[src/rtl/video_port_decoder.sv]
// video_port_decoder: decodes Z80 I/O writes into single-cycle register strobes.
//
// Ports:
//   clk, res_n            clock, asynchronous active-low reset
//   a[15:0], di[7:0]      Z80 address/data bus (already synchronous to clk)
//   iorq_n, wr_n, m1_n    Z80 control; an I/O write is !iorq_n & !wr_n & m1_n
//   d[7:0]                data byte captured with the last accepted write
//   *_wr                  one-cycle strobes, at most one per I/O write
//   lock_7ffd             sticky #7FFD lock, cleared only by reset
//
// A write is captured on the first edge that sees io_wr, and its strobe is
// decoded purely from the captured registers during the following cycle.
// The FSM then waits for io_wr to drop, so a long I/O cycle fires only once.
module video_port_decoder (
   input  logic        clk,
   input  logic        res_n,
   input  logic [15:0] a,
   input  logic [7:0]  di,
   input  logic        iorq_n,
   input  logic        wr_n,
   input  logic        m1_n,
   output logic [7:0]  d,
   output logic        zborder_wr,
   output logic        zvpage_wr,
   output logic        vconf_wr,
   output logic        vpage_wr,
   output logic        gx_offsl_wr,
   output logic        gx_offsh_wr,
   output logic        gy_offsl_wr,
   output logic        gy_offsh_wr,
   output logic        tsconf_wr,
   output logic        palsel_wr,
   output logic        border_wr,
   output logic        t0x_offsl_wr,
   output logic        t0x_offsh_wr,
   output logic        t0y_offsl_wr,
   output logic        t0y_offsh_wr,
   output logic        t1x_offsl_wr,
   output logic        t1x_offsh_wr,
   output logic        t1y_offsl_wr,
   output logic        t1y_offsh_wr,
   output logic        tmpage_wr,
   output logic        t0gpage_wr,
   output logic        t1gpage_wr,
   output logic        sgpage_wr,
   output logic        hint_beg_wr,
   output logic        vint_begl_wr,
   output logic        vint_begh_wr,
   output logic        lock_7ffd
);

   typedef enum logic [1:0] {StIdle, StStrobe, StWait} state_e;

   state_e      state_q, state_d;
   logic [15:0] addr_q, addr_d;
   logic [7:0]  data_q, data_d;
   logic        lock_q, lock_d;

   logic io_wr;
   logic ts_hit;
   logic zvpage_hit;

   assign io_wr = ~iorq_n & ~wr_n & m1_n;

   // Decode terms use only captured state, never the live bus.
   assign ts_hit     = (addr_q[7:0] == 8'hAF);
   assign zvpage_hit = ~addr_q[15] & (addr_q[1:0] == 2'b01);

   always_ff @(posedge clk or negedge res_n) begin
      if (!res_n) begin
         state_q <= StIdle;
         addr_q  <= 16'h0000;
         data_q  <= 8'h00;
         lock_q  <= 1'b0;
      end else begin
         state_q <= state_d;
         addr_q  <= addr_d;
         data_q  <= data_d;
         lock_q  <= lock_d;
      end
   end

   always_comb begin
      state_d = state_q;
      addr_d  = addr_q;
      data_d  = data_q;
      lock_d  = lock_q;
      case (state_q)
         StIdle: begin
            if (io_wr) begin
               addr_d  = a;
               data_d  = di;
               state_d = StStrobe;
            end
         end
         StStrobe: begin
            // Strobe is committed once captured; io_wr dropping here only
            // shortens the wait.
            state_d = StWait;
            if (zvpage_wr && data_q[5]) lock_d = 1'b1;
         end
         StWait: begin
            if (!io_wr) state_d = StIdle;
         end
         default: state_d = StIdle;
      endcase
   end

   always_comb begin
      zborder_wr   = 1'b0;
      zvpage_wr    = 1'b0;
      vconf_wr     = 1'b0;
      vpage_wr     = 1'b0;
      gx_offsl_wr  = 1'b0;
      gx_offsh_wr  = 1'b0;
      gy_offsl_wr  = 1'b0;
      gy_offsh_wr  = 1'b0;
      tsconf_wr    = 1'b0;
      palsel_wr    = 1'b0;
      border_wr    = 1'b0;
      t0x_offsl_wr = 1'b0;
      t0x_offsh_wr = 1'b0;
      t0y_offsl_wr = 1'b0;
      t0y_offsh_wr = 1'b0;
      t1x_offsl_wr = 1'b0;
      t1x_offsh_wr = 1'b0;
      t1y_offsl_wr = 1'b0;
      t1y_offsh_wr = 1'b0;
      tmpage_wr    = 1'b0;
      t0gpage_wr   = 1'b0;
      t1gpage_wr   = 1'b0;
      sgpage_wr    = 1'b0;
      hint_beg_wr  = 1'b0;
      vint_begl_wr = 1'b0;
      vint_begh_wr = 1'b0;
      if (state_q == StStrobe) begin
         // #FE, #7FFD and #xxAF differ in a[1:0], so the chain is exclusive.
         if (!addr_q[0]) begin
            zborder_wr = 1'b1;
         end else if (zvpage_hit) begin
            zvpage_wr = ~lock_q;
         end else if (ts_hit) begin
            case (addr_q[15:8])
               8'h00:   vconf_wr     = 1'b1;
               8'h01:   vpage_wr     = 1'b1;
               8'h02:   gx_offsl_wr  = 1'b1;
               8'h03:   gx_offsh_wr  = 1'b1;
               8'h04:   gy_offsl_wr  = 1'b1;
               8'h05:   gy_offsh_wr  = 1'b1;
               8'h06:   tsconf_wr    = 1'b1;
               8'h07:   palsel_wr    = 1'b1;
               8'h0F:   border_wr    = 1'b1;
               8'h16:   tmpage_wr    = 1'b1;
               8'h17:   t0gpage_wr   = 1'b1;
               8'h18:   t1gpage_wr   = 1'b1;
               8'h19:   sgpage_wr    = 1'b1;
               8'h22:   hint_beg_wr  = 1'b1;
               8'h23:   vint_begl_wr = 1'b1;
               8'h24:   vint_begh_wr = 1'b1;
               8'h40:   t0x_offsl_wr = 1'b1;
               8'h41:   t0x_offsh_wr = 1'b1;
               8'h42:   t0y_offsl_wr = 1'b1;
               8'h43:   t0y_offsh_wr = 1'b1;
               8'h44:   t1x_offsl_wr = 1'b1;
               8'h45:   t1x_offsh_wr = 1'b1;
               8'h46:   t1y_offsl_wr = 1'b1;
               8'h47:   t1y_offsh_wr = 1'b1;
               default: ;
            endcase
         end
      end
   end

   assign d         = data_q;
   assign lock_7ffd = lock_q;

endmodule
[config.mk]
export PLATFORM = ihp-sg13g2
export DESIGN_NAME = video_port_decoder
export DESIGN_NICKNAME = d
export VERILOG_FILES = /design/src/rtl/video_port_decoder.sv
export SDC_FILE = /design/constraint.sdc
export NUM_CORES = 1
export LEC_CHECK = 0
export BUFFER_PORTS_ARGS = -buffer_cell sg13g2_buf_2
export CORE_AREA = 25 25 98 101
export DETAILED_ROUTE_END_ITERATION = 7
export DIE_AREA = 0 0 123 126
export MAX_ROUTING_LAYER = Metal4
export PLACE_DENSITY = 0.79
export SYNTH_ARGS = -nofsm -noshare
export SYNTH_HDL_FRONTEND = slang
export SYNTH_SLANG_ARGS = --single-unit
export TNS_END_PERCENT = 100
[constraint.sdc]
create_clock -name clk -period 1.3 [get_ports clk]
set_input_delay 0.13 -clock clk [delete_from_list [all_inputs] [get_ports clk]]
set_output_delay 0.13 -clock clk [all_outputs]
set_load 0.005 [all_outputs]
==> flow_summary.rst, run 1 <==
.. list-table::
   :header-rows: 1

   * - Metric
     - Value
   * - Result of the run
     - finished clean
   * - Cell family with most CP delay
     - simple AND/OR/NAND/NOR gates
   * - Area grow syn2layout
     - 38.7%
   * - Tap cell count
     - 0
   * - Count of yosys warnings during synthesis
     - 1
   * - Number of top-level pins
     - 64
   * - Fin area
     - 3400 um^2
   * - Cell type of the slowest stage on the worst timing path
     - dfrbpq_2
   * - Clock latency at the later pin of the worst-skew pair
     - 0.19 ns
   * - DIE AREA
     - 15,500 um^2
   * - Total DRC errors in the routed layout
     - 0
   * - Top-area cell type share of the netlist area
     - 53.9%
   * - Maximum clock path buffer count
     - 2
   * - Area contributors post-synth
     - dfrbpq_1 54%, mux2_1 14%, nor3_1 8.1%
   * - Syn Std Cell Area
     - 2450 um^2
   * - Diode insertion count for antenna repair
     - 0
   * - Max Clock Skew
     - 0.00438 ns
   * - Post-detailed-routing wire length
     - 6390 um
   * - GRT Resource Usage Total
     - 7.58%
   * - Pins over their fanout limit
     - 0
   * - Number of instances in the synthesized netlist
     - 122
   * - Slack of the worst reg-to-reg path
     - 0.24 ns
   * - Number of max-capacitance violations reported
     - 0
   * - Max incr delay on CP
     - 0.21 ns
   * - Clock Sinks
     - 27
   * - Clock tree root buffer cell
     - buf_4
   * - Rows
     - 19
   * - Layout cell share with drive strength beyond 1
     - 48.4%
   * - Global placer's final weighted congestion
     - 0.696
   * - Standard cell area after detailed placement
     - 3060 um^2
   * - Kind of start point of the critical path
     - register
   * - Final number of hold-violating endpoints
     - 0
   * - Number of antenna violations at the first check in global routing
     - 0
   * - Fillcell total
     - 263
   * - Largest net degree at the start of global routing
     - 9
   * - Number of different library cells in the post-synthesis netlist
     - 18
   * - Hold path endpoint
     - addr_q[10]
   * - Power per cell area
     - 613 nW/um^2
   * - Worst ir drop on vdd
     - 10,500 uV
   * - R2R Path End
     - addr_q[3]
   * - Global-route wire length before repair
     - 9250 um
   * - Worst setup path class
     - reg -> out
   * - Required time of the worst setup path
     - 1.17 ns
   * - Final max-slew violation count
     - 0
   * - Sequence of cells on the critical path
     - nor2b_2, buf_2, nand3_1, buf_1, nor3_2, buf_2
   * - HP Start
     - a[10]
   * - Number of register bits inferred by synthesis
     - 27
   * - Cell type with the highest aggregate area in the netlist
     - dfrbpq_1
   * - Width of the die
     - 123 um
   * - Hold Path Depth
     - 2
   * - Class of the most critical hold timing path
     - in -> reg
   * - P_leak
     - 134 nW
   * - Max-slew headroom
     - 87.5%
   * - Arrival time reported for the critical path endpoint
     - 1.16 ns
   * - TritonCTS clock tree
     - done
   * - Remaining Overflow, GRT
     - 0
   * - Worst Tran Pin Value
     - 0.314 ns
   * - CTS Buf Count
     - 5
   * - Number of nets in the synthesized netlist
     - 151
   * - Final setup fails
     - 0
   * - Clk pin slew, worst setup/hold paths
     - 0.05 ns
   * - RSZ-0062 raised after global routing
     - yes
   * - Highest clock rate
     - 774 MHz
   * - Worst r2r path cells
     - 3
   * - Cell mode on critical path
     - buf_2
   * - Count of buffers from port buffering
     - 63
   * - Net count of the finished layout
     - 243
   * - Via count of the first global-routing pass
     - 1,266
   * - Die height
     - 126 um
   * - Routed via count divided by cell count
     - 5.81
   * - Avg Inst Size Synth
     - 20.1 um^2
   * - Utilization after layout
     - 65.4%
   * - Aggregate negative setup slack
     - 0 ns
   * - Number of iterations in the first detailed-routing pass
     - 4
   * - Number of hold-repair buffers added at the cts stage
     - 0
   * - Routed length per placed instance
     - 30.0 um
   * - Initial Utilization
     - 47.2%
   * - Number of buffer and inverter instances along the worst setup path
     - 3
   * - Portion of the clock cycle consumed by the worst path in the final layout
     - 99.4%
   * - Launch instance of the worst register-to-register path
     - state_q[1]
   * - Max H-tree Level
     - 2
   * - Highest net fanout along the worst path
     - 6
   * - Period minus WS final
     - 1.29 ns
   * - Core area
     - 5210 um^2
   * - DRT antenna net count
     - 0
   * - Sequential cell area fraction in the yosys report
     - 53.9%
   * - Initial DRC Count
     - 71
   * - Placed wire-length estimate after detailed placement
     - 5120 um
   * - Via count of the routed design
     - 1,237
   * - Setup crit end kind
     - output port
[worst max path at each step]
| stage | slack, ns | to | from | cells after the start |
|---|---|---|---|---|
| finish | 0.008 | tsconf_wr | state_q[0] | 6 |
| global route | -0.05 | t0gpage_wr | state_q[0] | 6 |
| CTS | 0.004 | t0x_offsh_wr | addr_q[6] | 6 |
| detailed placement | 0.16 | t0x_offsh_wr | addr_q[6] | 6 |
| global placement | 0.19 | d[4] | wr_n | 5 |
| floorplan | 0.27 | addr_q[0] | wr_n | 4 |
[cell type report]
cell class / instances / area [um^2] / area share [%]
flip-flops and latches: 27 / 1330 / 39.0
multi-input cells: 86 / 1140 / 33.4
repair buffers: 92 / 849 / 24.9
clock buffers: 5 / 72.6 / 2.13
inverters: 2 / 10.9 / 0.320
clock inverters: 1 / 5.44 / 0.160
[cell families after synthesis]
| family | after synthesis | synth area share, % |
|---|---|---|
| muxes | 24 | 18.1 |
| AOI/OAI and AO/OA | 2 | 1.03 |
| DFF | 27 | 53.9 |
| and+or+nand+nor | 60 | 23.1 |
| buffers and inverters | 9 | 3.84 |
[synth_stat cells]
master,instances
mux2_2,5
buf_1,5
mux2_1,19
inv_1,2
nor2_1,5
nor2b_1,8
dfrbpq_1,27
nor4_2,1
nand3_1,7
or3_1,1
nor4_1,4
a21o_1,2
nand2_1,1
or2_1,1
nand2b_1,4
nand4_1,6
nor3_1,22
buf_8,2
[worst register-to-register path, stage by stage (launching register included)]
cell and delay (ns):
dfrbpq_1 0.22, nor4_2 0.31, buf_2 0.23, mux2_1 0.18
[state kept, by name (all words and copies together) (netlist names)]
name,flops
lock_7ffd,1
addr_q,16
state_q,2
d,8
[per-layer routing]
layer	up-vias	part of all wire [%]	routed length, um	global-route usage [%]
Metal2	570	54	3430	13.5
Metal4	0	1.5	94	0
Metal5	-	0	0	-
Metal1	650	-	-	-
Metal3	17	45	2870	8.86
[metrics by stage]
step	hold slack [ns]	std cells	setup WS [ns]	power, mW
after floorplan	0.227	122	0.274	1.61
after global placement	0.284	191	0.186	1.74
after detailed placement	0.300	191	0.159	1.76
after CTS	0.119	199	0.00378	2.07
after global routing	0.113	213	-0.0528	2.17
final	0.127	213	0.00834	2.08
[report_power, final]
group | switching (mW) | internal, mW
Combinational | 0.127 | 0.206
Sequential | 0.0980 | 1.35
Clock | 0.159 | 0.144
[what timing repair did]
| item | 4_1_cts | 5_1_grt |
|---|---|---|
| pin swaps | 1 | 6 |
| setup buffers | 2 | 14 |
| gates resized for setup | 3 | 23 |
| setup endpoints to repair | 18 | 24 |
[placed cells by master (no fill, tap or decap), types with 3 or more instances in the layout]
cell type	count
nor3_1	15
buf_1	17
nor4_2	4
nor3_2	7
buf_2	70
mux2_1	19
dfrbpq_2	3
mux2_2	5
nand2b_1	3
nand3_1	7
nand4_1	6
inv_1	3
nor2_1	4
dfrbpq_1	24
nor2b_1	6
buf_4	8
Power figures use the tool's default switching activity.
==> run 2: changes to the inputs <==
--- a/config.mk
+++ b/config.mk
@@ -6,9 +6,9 @@
 export NUM_CORES = 1
 export LEC_CHECK = 0
 export BUFFER_PORTS_ARGS = -buffer_cell sg13g2_buf_2
-export CORE_AREA = 25 25 98 101
+export CORE_AREA = 18 18 91 94
 export DETAILED_ROUTE_END_ITERATION = 7
-export DIE_AREA = 0 0 123 126
+export DIE_AREA = 0 0 109 112
 export MAX_ROUTING_LAYER = Metal4
 export PLACE_DENSITY = 0.79
 export SYNTH_ARGS = -nofsm -noshare
==> run 2 against run 1 <==
  * Global-route usage grew 1.4 points
  * Final area shrank 0.21%
  * Combinational power is essentially flat
  * Sequential share of layout area grew 0.35 points
  * Sequential power is essentially flat
  * Flip-flop and latch count is the same
  * Via count shrank 2.9%
  * Critical path depth shrank 2
  * Cell count shrank 1.9%
  * Register-to-register slack lost 0.09 ns
  * Clock skew shrank 0.0032 ns
  * Maximum frequency grew 2.6%
  * Highest routed layer unchanged
==> flow_summary.rst, run 2 (synthesis results as in run 1) <==
.. list-table::
   :header-rows: 1

   * - Metric
     - Value
   * - Result of the run
     - finished clean
   * - Routed Metal4 length
     - 38 um
   * - Final max-slew violation count
     - 0
   * - Worst setup path class
     - reg -> out
   * - Final number of hold-violating endpoints
     - 0
   * - Net count of the finished layout
     - 239
   * - Core area
     - 5210 um^2
   * - Largest register FFs
     - 16
   * - Power per cell area
     - 616 nW/um^2
   * - Count of buffers from port buffering
     - 63
   * - Most common cell after layout, fill and taps aside
     - buf_2
   * - Largest net degree at the start of global routing
     - 9
   * - Remaining Overflow, GRT
     - 0
   * - Area grow syn2layout
     - 38.4%
   * - Portion of the clock cycle consumed by the worst path in the final layout
     - 96.8%
   * - Clock tree root buffer cell
     - buf_4
   * - Commonest cells after routing, fill and taps aside
     - 70 x buf_2, 19 x mux2_1, 19 x dfrbpq_1, 15 x buf_1, 12 x nor3_2
   * - Pre-CTS setup slack
     - 0.105 ns
   * - Clock Sinks
     - 27
   * - Non-filler instance count after layout
     - 209
   * - Global-route wire length before repair
     - 8470 um
   * - Total DRC errors in the routed layout
     - 0
   * - Routed length per placed instance
     - 27.0 um
   * - Sequential cell area
     - 1340 um^2
   * - Highest clock rate
     - 795 MHz
   * - Metal2 wire length
     - 3070 um
   * - Post-detailed-routing wire length
     - 5650 um
   * - Setup crit end kind
     - output port
   * - Placed wire-length estimate after detailed placement
     - 4520 um
   * - Number of top-level pins
     - 64
   * - Highest net fanout along the worst path
     - 4
   * - Via count of the routed design
     - 1,201
   * - P_leak
     - 139 nW
   * - Routed via count divided by cell count
     - 5.75
   * - Max-slew headroom
     - 85.7%
   * - Required time of the worst setup path
     - 1.17 ns
   * - Clock latency at the later pin of the worst-skew pair
     - 0.19 ns
   * - Layout cell share with drive strength beyond 1
     - 54.1%
   * - Final Total Pwr
     - 2.09 mW
   * - Final setup fails
     - 0
   * - Number of antenna violations at the first check in global routing
     - 0
   * - Width of the die
     - 109 um
   * - Number of hold-repair buffers added at the cts stage
     - 0
   * - Diode insertion count for antenna repair
     - 0
   * - Worst path setup slack after routing
     - 0.0414 ns
   * - Number of max-capacitance violations reported
     - 0
   * - RSZ-0062 raised after global routing
     - yes
   * - Number of iterations in the first detailed-routing pass
     - 3
   * - Kind of start point of the critical path
     - register
   * - Class of the most critical hold timing path
     - in -> reg
   * - Worst Tran Pin Value
     - 0.358 ns
   * - GRT Resource Usage Total
     - 8.93%
   * - Multi-input gate area in the final layout
     - 1170 um^2
   * - Via count of the first global-routing pass
     - 1,270
   * - DRT antenna net count
     - 0
   * - Initial DRC Count
     - 70
   * - Rows
     - 19
   * - Arrival time reported for the critical path endpoint
     - 1.13 ns
   * - DIE AREA
     - 12,200 um^2
   * - Period minus WS final
     - 1.26 ns
   * - CTS Buf Count
     - 5
   * - WL Metal3
     - 2540 um
   * - Pins over their fanout limit
     - 0
   * - Global placer's final weighted congestion
     - 0.730
   * - Tap cell count
     - 0
   * - Worst ir drop on vdd
     - 4590 uV
   * - Aggregate negative setup slack
     - 0 ns
   * - Maximum clock path buffer count
     - 2
   * - Max Clock Skew
     - 0.00115 ns
   * - Die height
     - 112 um
   * - Top reg by flops
     - addr_q
   * - # placed instances
     - 190
   * - Fillcell total
     - 245
   * - TritonCTS clock tree
     - done
   * - Clk pin slew, worst setup/hold paths
     - 0.04 ns
   * - Max H-tree Level
     - 2
   * - Initial Utilization
     - 47.2%
run 2: area by class of cell:
| type | instances | share of cell area (%) |
|---|---|---|
| sequential | 27 | 39.4 |
| multi-input combinational | 86 | 34.6 |
| timing repair buffer | 88 | 23.5 |
| clock buffer | 5 | 2.14 |
| inverter | 2 | 0.321 |
| clock inverter | 1 | 0.160 |
run 2: report_power, final:
group          internal, mW  switching (mW)  total, mW
combinational         0.210           0.126      0.335
sequential             1.36          0.0979       1.46
clock                 0.144           0.155      0.299
run 2: final timing paths:
check | slack [ns] | startpoint | to | cells after the start
max in group asynchronous | 0.85 | res_n | addr_q[15] | 2
min in group asynchronous | 0.17 | res_n | d[6] | 1
max | 0.04 | addr_q[12] | t1gpage_wr | 4
max reg2reg | 0.15 | state_q[0] | d[0] | 4
min | 0.13 | di[6] | d[6] | 2
min reg2reg | 0.30 | lock_7ffd | lock_7ffd | 1
run 2: what timing repair did:
item	in CTS	in global routing
setup buffers	3	10
endpoints found under the hold margin	0	0
resized for setup	3	34
endpoints found under the setup margin	19	24
pin swaps	2	9
run 2: per-stage QoR:
step	utilization, %	instance area (um^2)	hold WS, ns
2_1_floorplan	-	2450	0.227
3_3_place_gp	58.6	3050	0.286
3_5_place_dp	58.6	3050	0.289
4_1_cts	60.7	3160	0.117
5_1_grt	65.2	3400	0.109
6_report	65.2	3400	0.126
run 2: routing by layer:
| layer | share of wire, % | GRT usage, % |
|---|---|---|
| Metal2 | 54 | 16.0 |
| Metal3 | 45 | 10.3 |
| Metal4 | 0.67 | 0 |
| Metal5 | 0 | - |
run 2: critical path: stages, from the launching register on:
cell and delay, ns:
dfrbpq_2 0.21, nor2b_1 0.11, nand4_1 0.30, nor4_1 0.20, buf_2 0.13
==> run 3: changes to the inputs <==
--- a/config.mk
+++ b/config.mk
@@ -5,10 +5,11 @@
 export SDC_FILE = /design/constraint.sdc
 export NUM_CORES = 1
 export LEC_CHECK = 0
+export ABC_AREA = 1
 export BUFFER_PORTS_ARGS = -buffer_cell sg13g2_buf_2
-export CORE_AREA = 18 18 91 94
+export CORE_AREA = 18 18 93 96
 export DETAILED_ROUTE_END_ITERATION = 7
-export DIE_AREA = 0 0 109 112
+export DIE_AREA = 0 0 111 114
 export MAX_ROUTING_LAYER = Metal4
 export PLACE_DENSITY = 0.79
 export SYNTH_ARGS = -nofsm -noshare
==> run 3 against run 2 <==
  * Clock skew up 0.0024 ns
  * Setup slack better by 0.053 ns
  * Register-to-register slack better by 0.23 ns
  * Cell count up 28%
  * First-iteration DRC count down 41%
  * Critical path type unchanged
  * Wire length down 7.0%
  * Utilization down 6.1 points
  * Critical endpoint is now hint_beg_wr
  * Synthesized cell count up 55%
==> flow_summary.rst, run 3 <==
.. list-table::
   :header-rows: 1

   * - Metric
     - Value
   * - Worst Tran Pin Value
     - 0.248 ns
   * - Result of the run
     - finished clean
   * - Core area
     - 5620 um^2
   * - Global placer's final weighted congestion
     - 0.611
   * - Top-area cell type share of the netlist area
     - 50.4%
   * - Final number of hold-violating endpoints
     - 0
   * - GRT Resource Usage Total
     - 8.31%
   * - Post-detailed-routing wire length
     - 5250 um
   * - Max H-tree Level
     - 2
   * - Timing startpoint of the critical path
     - state_q[1]
   * - Via count of the routed design
     - 1,349
   * - Clock latency at the later pin of the worst-skew pair
     - 0.19 ns
   * - Number of register bits inferred by synthesis
     - 27
   * - Layout cell share with drive strength beyond 1
     - 30.3%
   * - Sequence of cells on the critical path
     - inv_2, nand2_2, nor2_1, nand3_1, buf_2, nor3_1, buf_2
   * - Kind of start point of the critical path
     - register
   * - Commonest cells after routing, fill and taps aside
     - 65 x buf_2, 37 x inv_1, 27 x nand2_1, 27 x dfrbpq_1, 19 x nor2_1
   * - Final setup fails
     - 0
   * - Cell family with most CP delay
     - simple AND/OR/NAND/NOR gates
   * - Number of max-capacitance violations reported
     - 0
   * - Area grow syn2layout
     - 26.7%
   * - Number of nets in the synthesized netlist
     - 218
   * - DR top layer
     - Metal4
   * - Max incr delay on CP
     - 0.20 ns
   * - Arrival time reported for the critical path endpoint
     - 1.08 ns
   * - Area contributors post-synth
     - dfrbpq_1 50%, inv_1 7.5%, nand2_1 7.5%
   * - Number of antenna violations at the first check in global routing
     - 0
   * - Setup crit end kind
     - output port
   * - TritonCTS clock tree
     - done
   * - Number of iterations in the first detailed-routing pass
     - 4
   * - WL Metal3
     - 2130 um
   * - Pins over their fanout limit
     - 0
   * - Number of top-level pins
     - 64
   * - Clk pin slew, worst setup/hold paths
     - 0.05 ns
   * - CTS Buf Count
     - 5
   * - Most instantiated cells after synthesis
     - 36 x inv_1, 27 x dfrbpq_1, 27 x nand2_1
   * - Number of hold-repair buffers added at the cts stage
     - 0
   * - Max-slew headroom
     - 90.1%
   * - Net count of the finished layout
     - 297
   * - Die height
     - 114 um
   * - Period minus WS final
     - 1.21 ns
   * - Worst ir drop on vdd
     - 5230 uV
   * - Multi-input gate area in the final layout
     - 1020 um^2
   * - Largest register FFs
     - 16
   * - Count of buffers from port buffering
     - 63
   * - Initial Utilization
     - 46.7%
   * - Routed Metal4 length
     - 65 um
   * - Total DRC errors in the routed layout
     - 0
   * - Portion of the clock cycle consumed by the worst path in the final layout
     - 92.7%
   * - Highest clock rate
     - 830 MHz
   * - Fillcell total
     - 332
   * - RSZ-0062 raised after global routing
     - no
   * - Number of instances in the synthesized netlist
     - 189
   * - Commonest register cell after synthesis
     - dfrbpq_1
   * - Top reg by flops
     - addr_q
   * - Metal2 wire length
     - 3060 um
   * - Number of buffer and inverter instances along the worst setup path
     - 3
   * - Required time of the worst setup path
     - 1.17 ns
   * - Max Clock Skew
     - 0.00357 ns
   * - Maximum clock path buffer count
     - 2
   * - Count of yosys warnings during synthesis
     - 1
   * - Class of the most critical hold timing path
     - in -> reg
   * - Pre-CTS setup slack
     - 0.246 ns
   * - DRT antenna net count
     - 0
   * - Rows
     - 20
   * - Sequential cell area
     - 1320 um^2
   * - Diode insertion count for antenna repair
     - 0
   * - Highest net fanout along the worst path
     - 8
   * - Largest net degree at the start of global routing
     - 9
   * - Via count of the first global-routing pass
     - 1,422
   * - HP Start
     - di[6]
   * - Avg Inst Size Synth
     - 13.9 um^2
   * - Launch instance of the worst register-to-register path
     - state_q[0]
   * - Initial DRC Count
     - 41
   * - Worst setup path class
     - reg -> out
   * - Routed length per placed instance
     - 19.7 um
   * - DIE AREA
     - 12,700 um^2
   * - Clock Sinks
     - 27
   * - Routed via count divided by cell count
     - 5.05
   * - P_leak
     - 157 nW
   * - Cell mode on critical path
     - buf_2
   * - Worst path setup slack after routing
     - 0.0946 ns
   * - Final max-slew violation count
     - 0
   * - Most common cell after layout, fill and taps aside
     - buf_2
   * - Tap cell count
     - 0
   * - Most common cell in the synthesized netlist
     - inv_1
   * - Clock tree root buffer cell
     - buf_4
   * - Cell type with the highest aggregate area in the netlist
     - dfrbpq_1
   * - Power per cell area
     - 594 nW/um^2
   * - Sequential cell area fraction in the yosys report
     - 50.4%
   * - Remaining Overflow, GRT
     - 0
   * - Cell type of the slowest stage on the worst timing path
     - dfrbpq_1
   * - Placed wire-length estimate after detailed placement
     - 4420 um
   * - Aggregate negative setup slack
     - 0 ns
   * - Number of different library cells in the post-synthesis netlist
     - 19
   * - Global-route wire length before repair
     - 8350 um
   * - Syn Std Cell Area
     - 2630 um^2
   * - Width of the die
     - 111 um
==> run 3: cell count changes after synthesis, sizes merged, moves of 9 or more <==
cell | previous run | this run
nor2 | 5 | 21
nand2 | 1 | 30
a21oi | 0 | 9
o21ai | 0 | 16
inv | 2 | 38
mux2 | 24 | 0
==> run 3: routing by layer <==
metal | GRT usage (%) | vias up
Metal2 | 15.6 | 567
Metal4 | 0 | 0
Metal3 | 9.01 | 20
Metal5 | - | -
Metal1 | - | 762
==> run 3: logic make-up (layout without fill, tap and decap cells) <==
logic type,after synthesis,after routing,synth area share [%]
AO/OA/AOI/OAI,25,25,8.64
buffers and inverters,44,122,10.6
flip-flops,27,27,50.4
AND/OR/NAND/NOR,93,93,30.3
==> run 3: path summary, 6_finish.rpt <==
path	to	depth (start not counted)	slack, ns
worst min-delay path	d[6]	3	0.11
worst max-delay path	hint_beg_wr	7	0.09
worst min register to register	d[6]	2	0.29
min in group asynchronous	lock_7ffd	1	0.18
max in group asynchronous	d[4]	2	0.85
worst max register to register	addr_q[14]	6	0.38
==> run 3: cell type report <==
type,count,share of cell area [%]
clock inverter,1,0.164
clock buffer,5,2.18
timing repair buffer,78,20.8
multi-input combinational,118,30.8
sequential,27,39.8
inverter,38,6.33
==> run 3: tightest hold or removal path: cells and delay by family <==
kind	cells	cell delay, ns
buf+inv	2	0.09
compound gates	1	0.05
==> run 3: where the power goes <==
| part | switching [mW] | total, mW | internal [mW] |
|---|---|---|---|
| clock | 0.166 | 0.311 | 0.145 |
| combinational | 0.156 | 0.289 | 0.134 |
| sequential | 0.0623 | 1.38 | 1.31 |
| total | 0.384 | 1.98 | 1.59 |
==> run 3: timing repair <==
action | 4_1_cts | 5_1_grt
endpoints found under the setup margin | 0 | 8
gates resized for setup | 0 | 1
setup buffers | 0 | 3
hold endpoints to repair | 0 | 0
==> run 3: metrics by stage <==
stage | hold slack [ns] | power, mW | std cells | area, um^2 | util [%]
global route | 0.0947 | 2.07 | 267 | 3330 | 59.1
detailed placement | 0.281 | 1.68 | 258 | 3220 | 57.3
global placement | 0.277 | 1.67 | 258 | 3220 | 57.3
floorplan | 0.227 | 1.54 | 189 | 2630 | -
finish | 0.109 | 1.98 | 267 | 3330 | 59.1
CTS | 0.103 | 1.99 | 264 | 3300 | 58.7
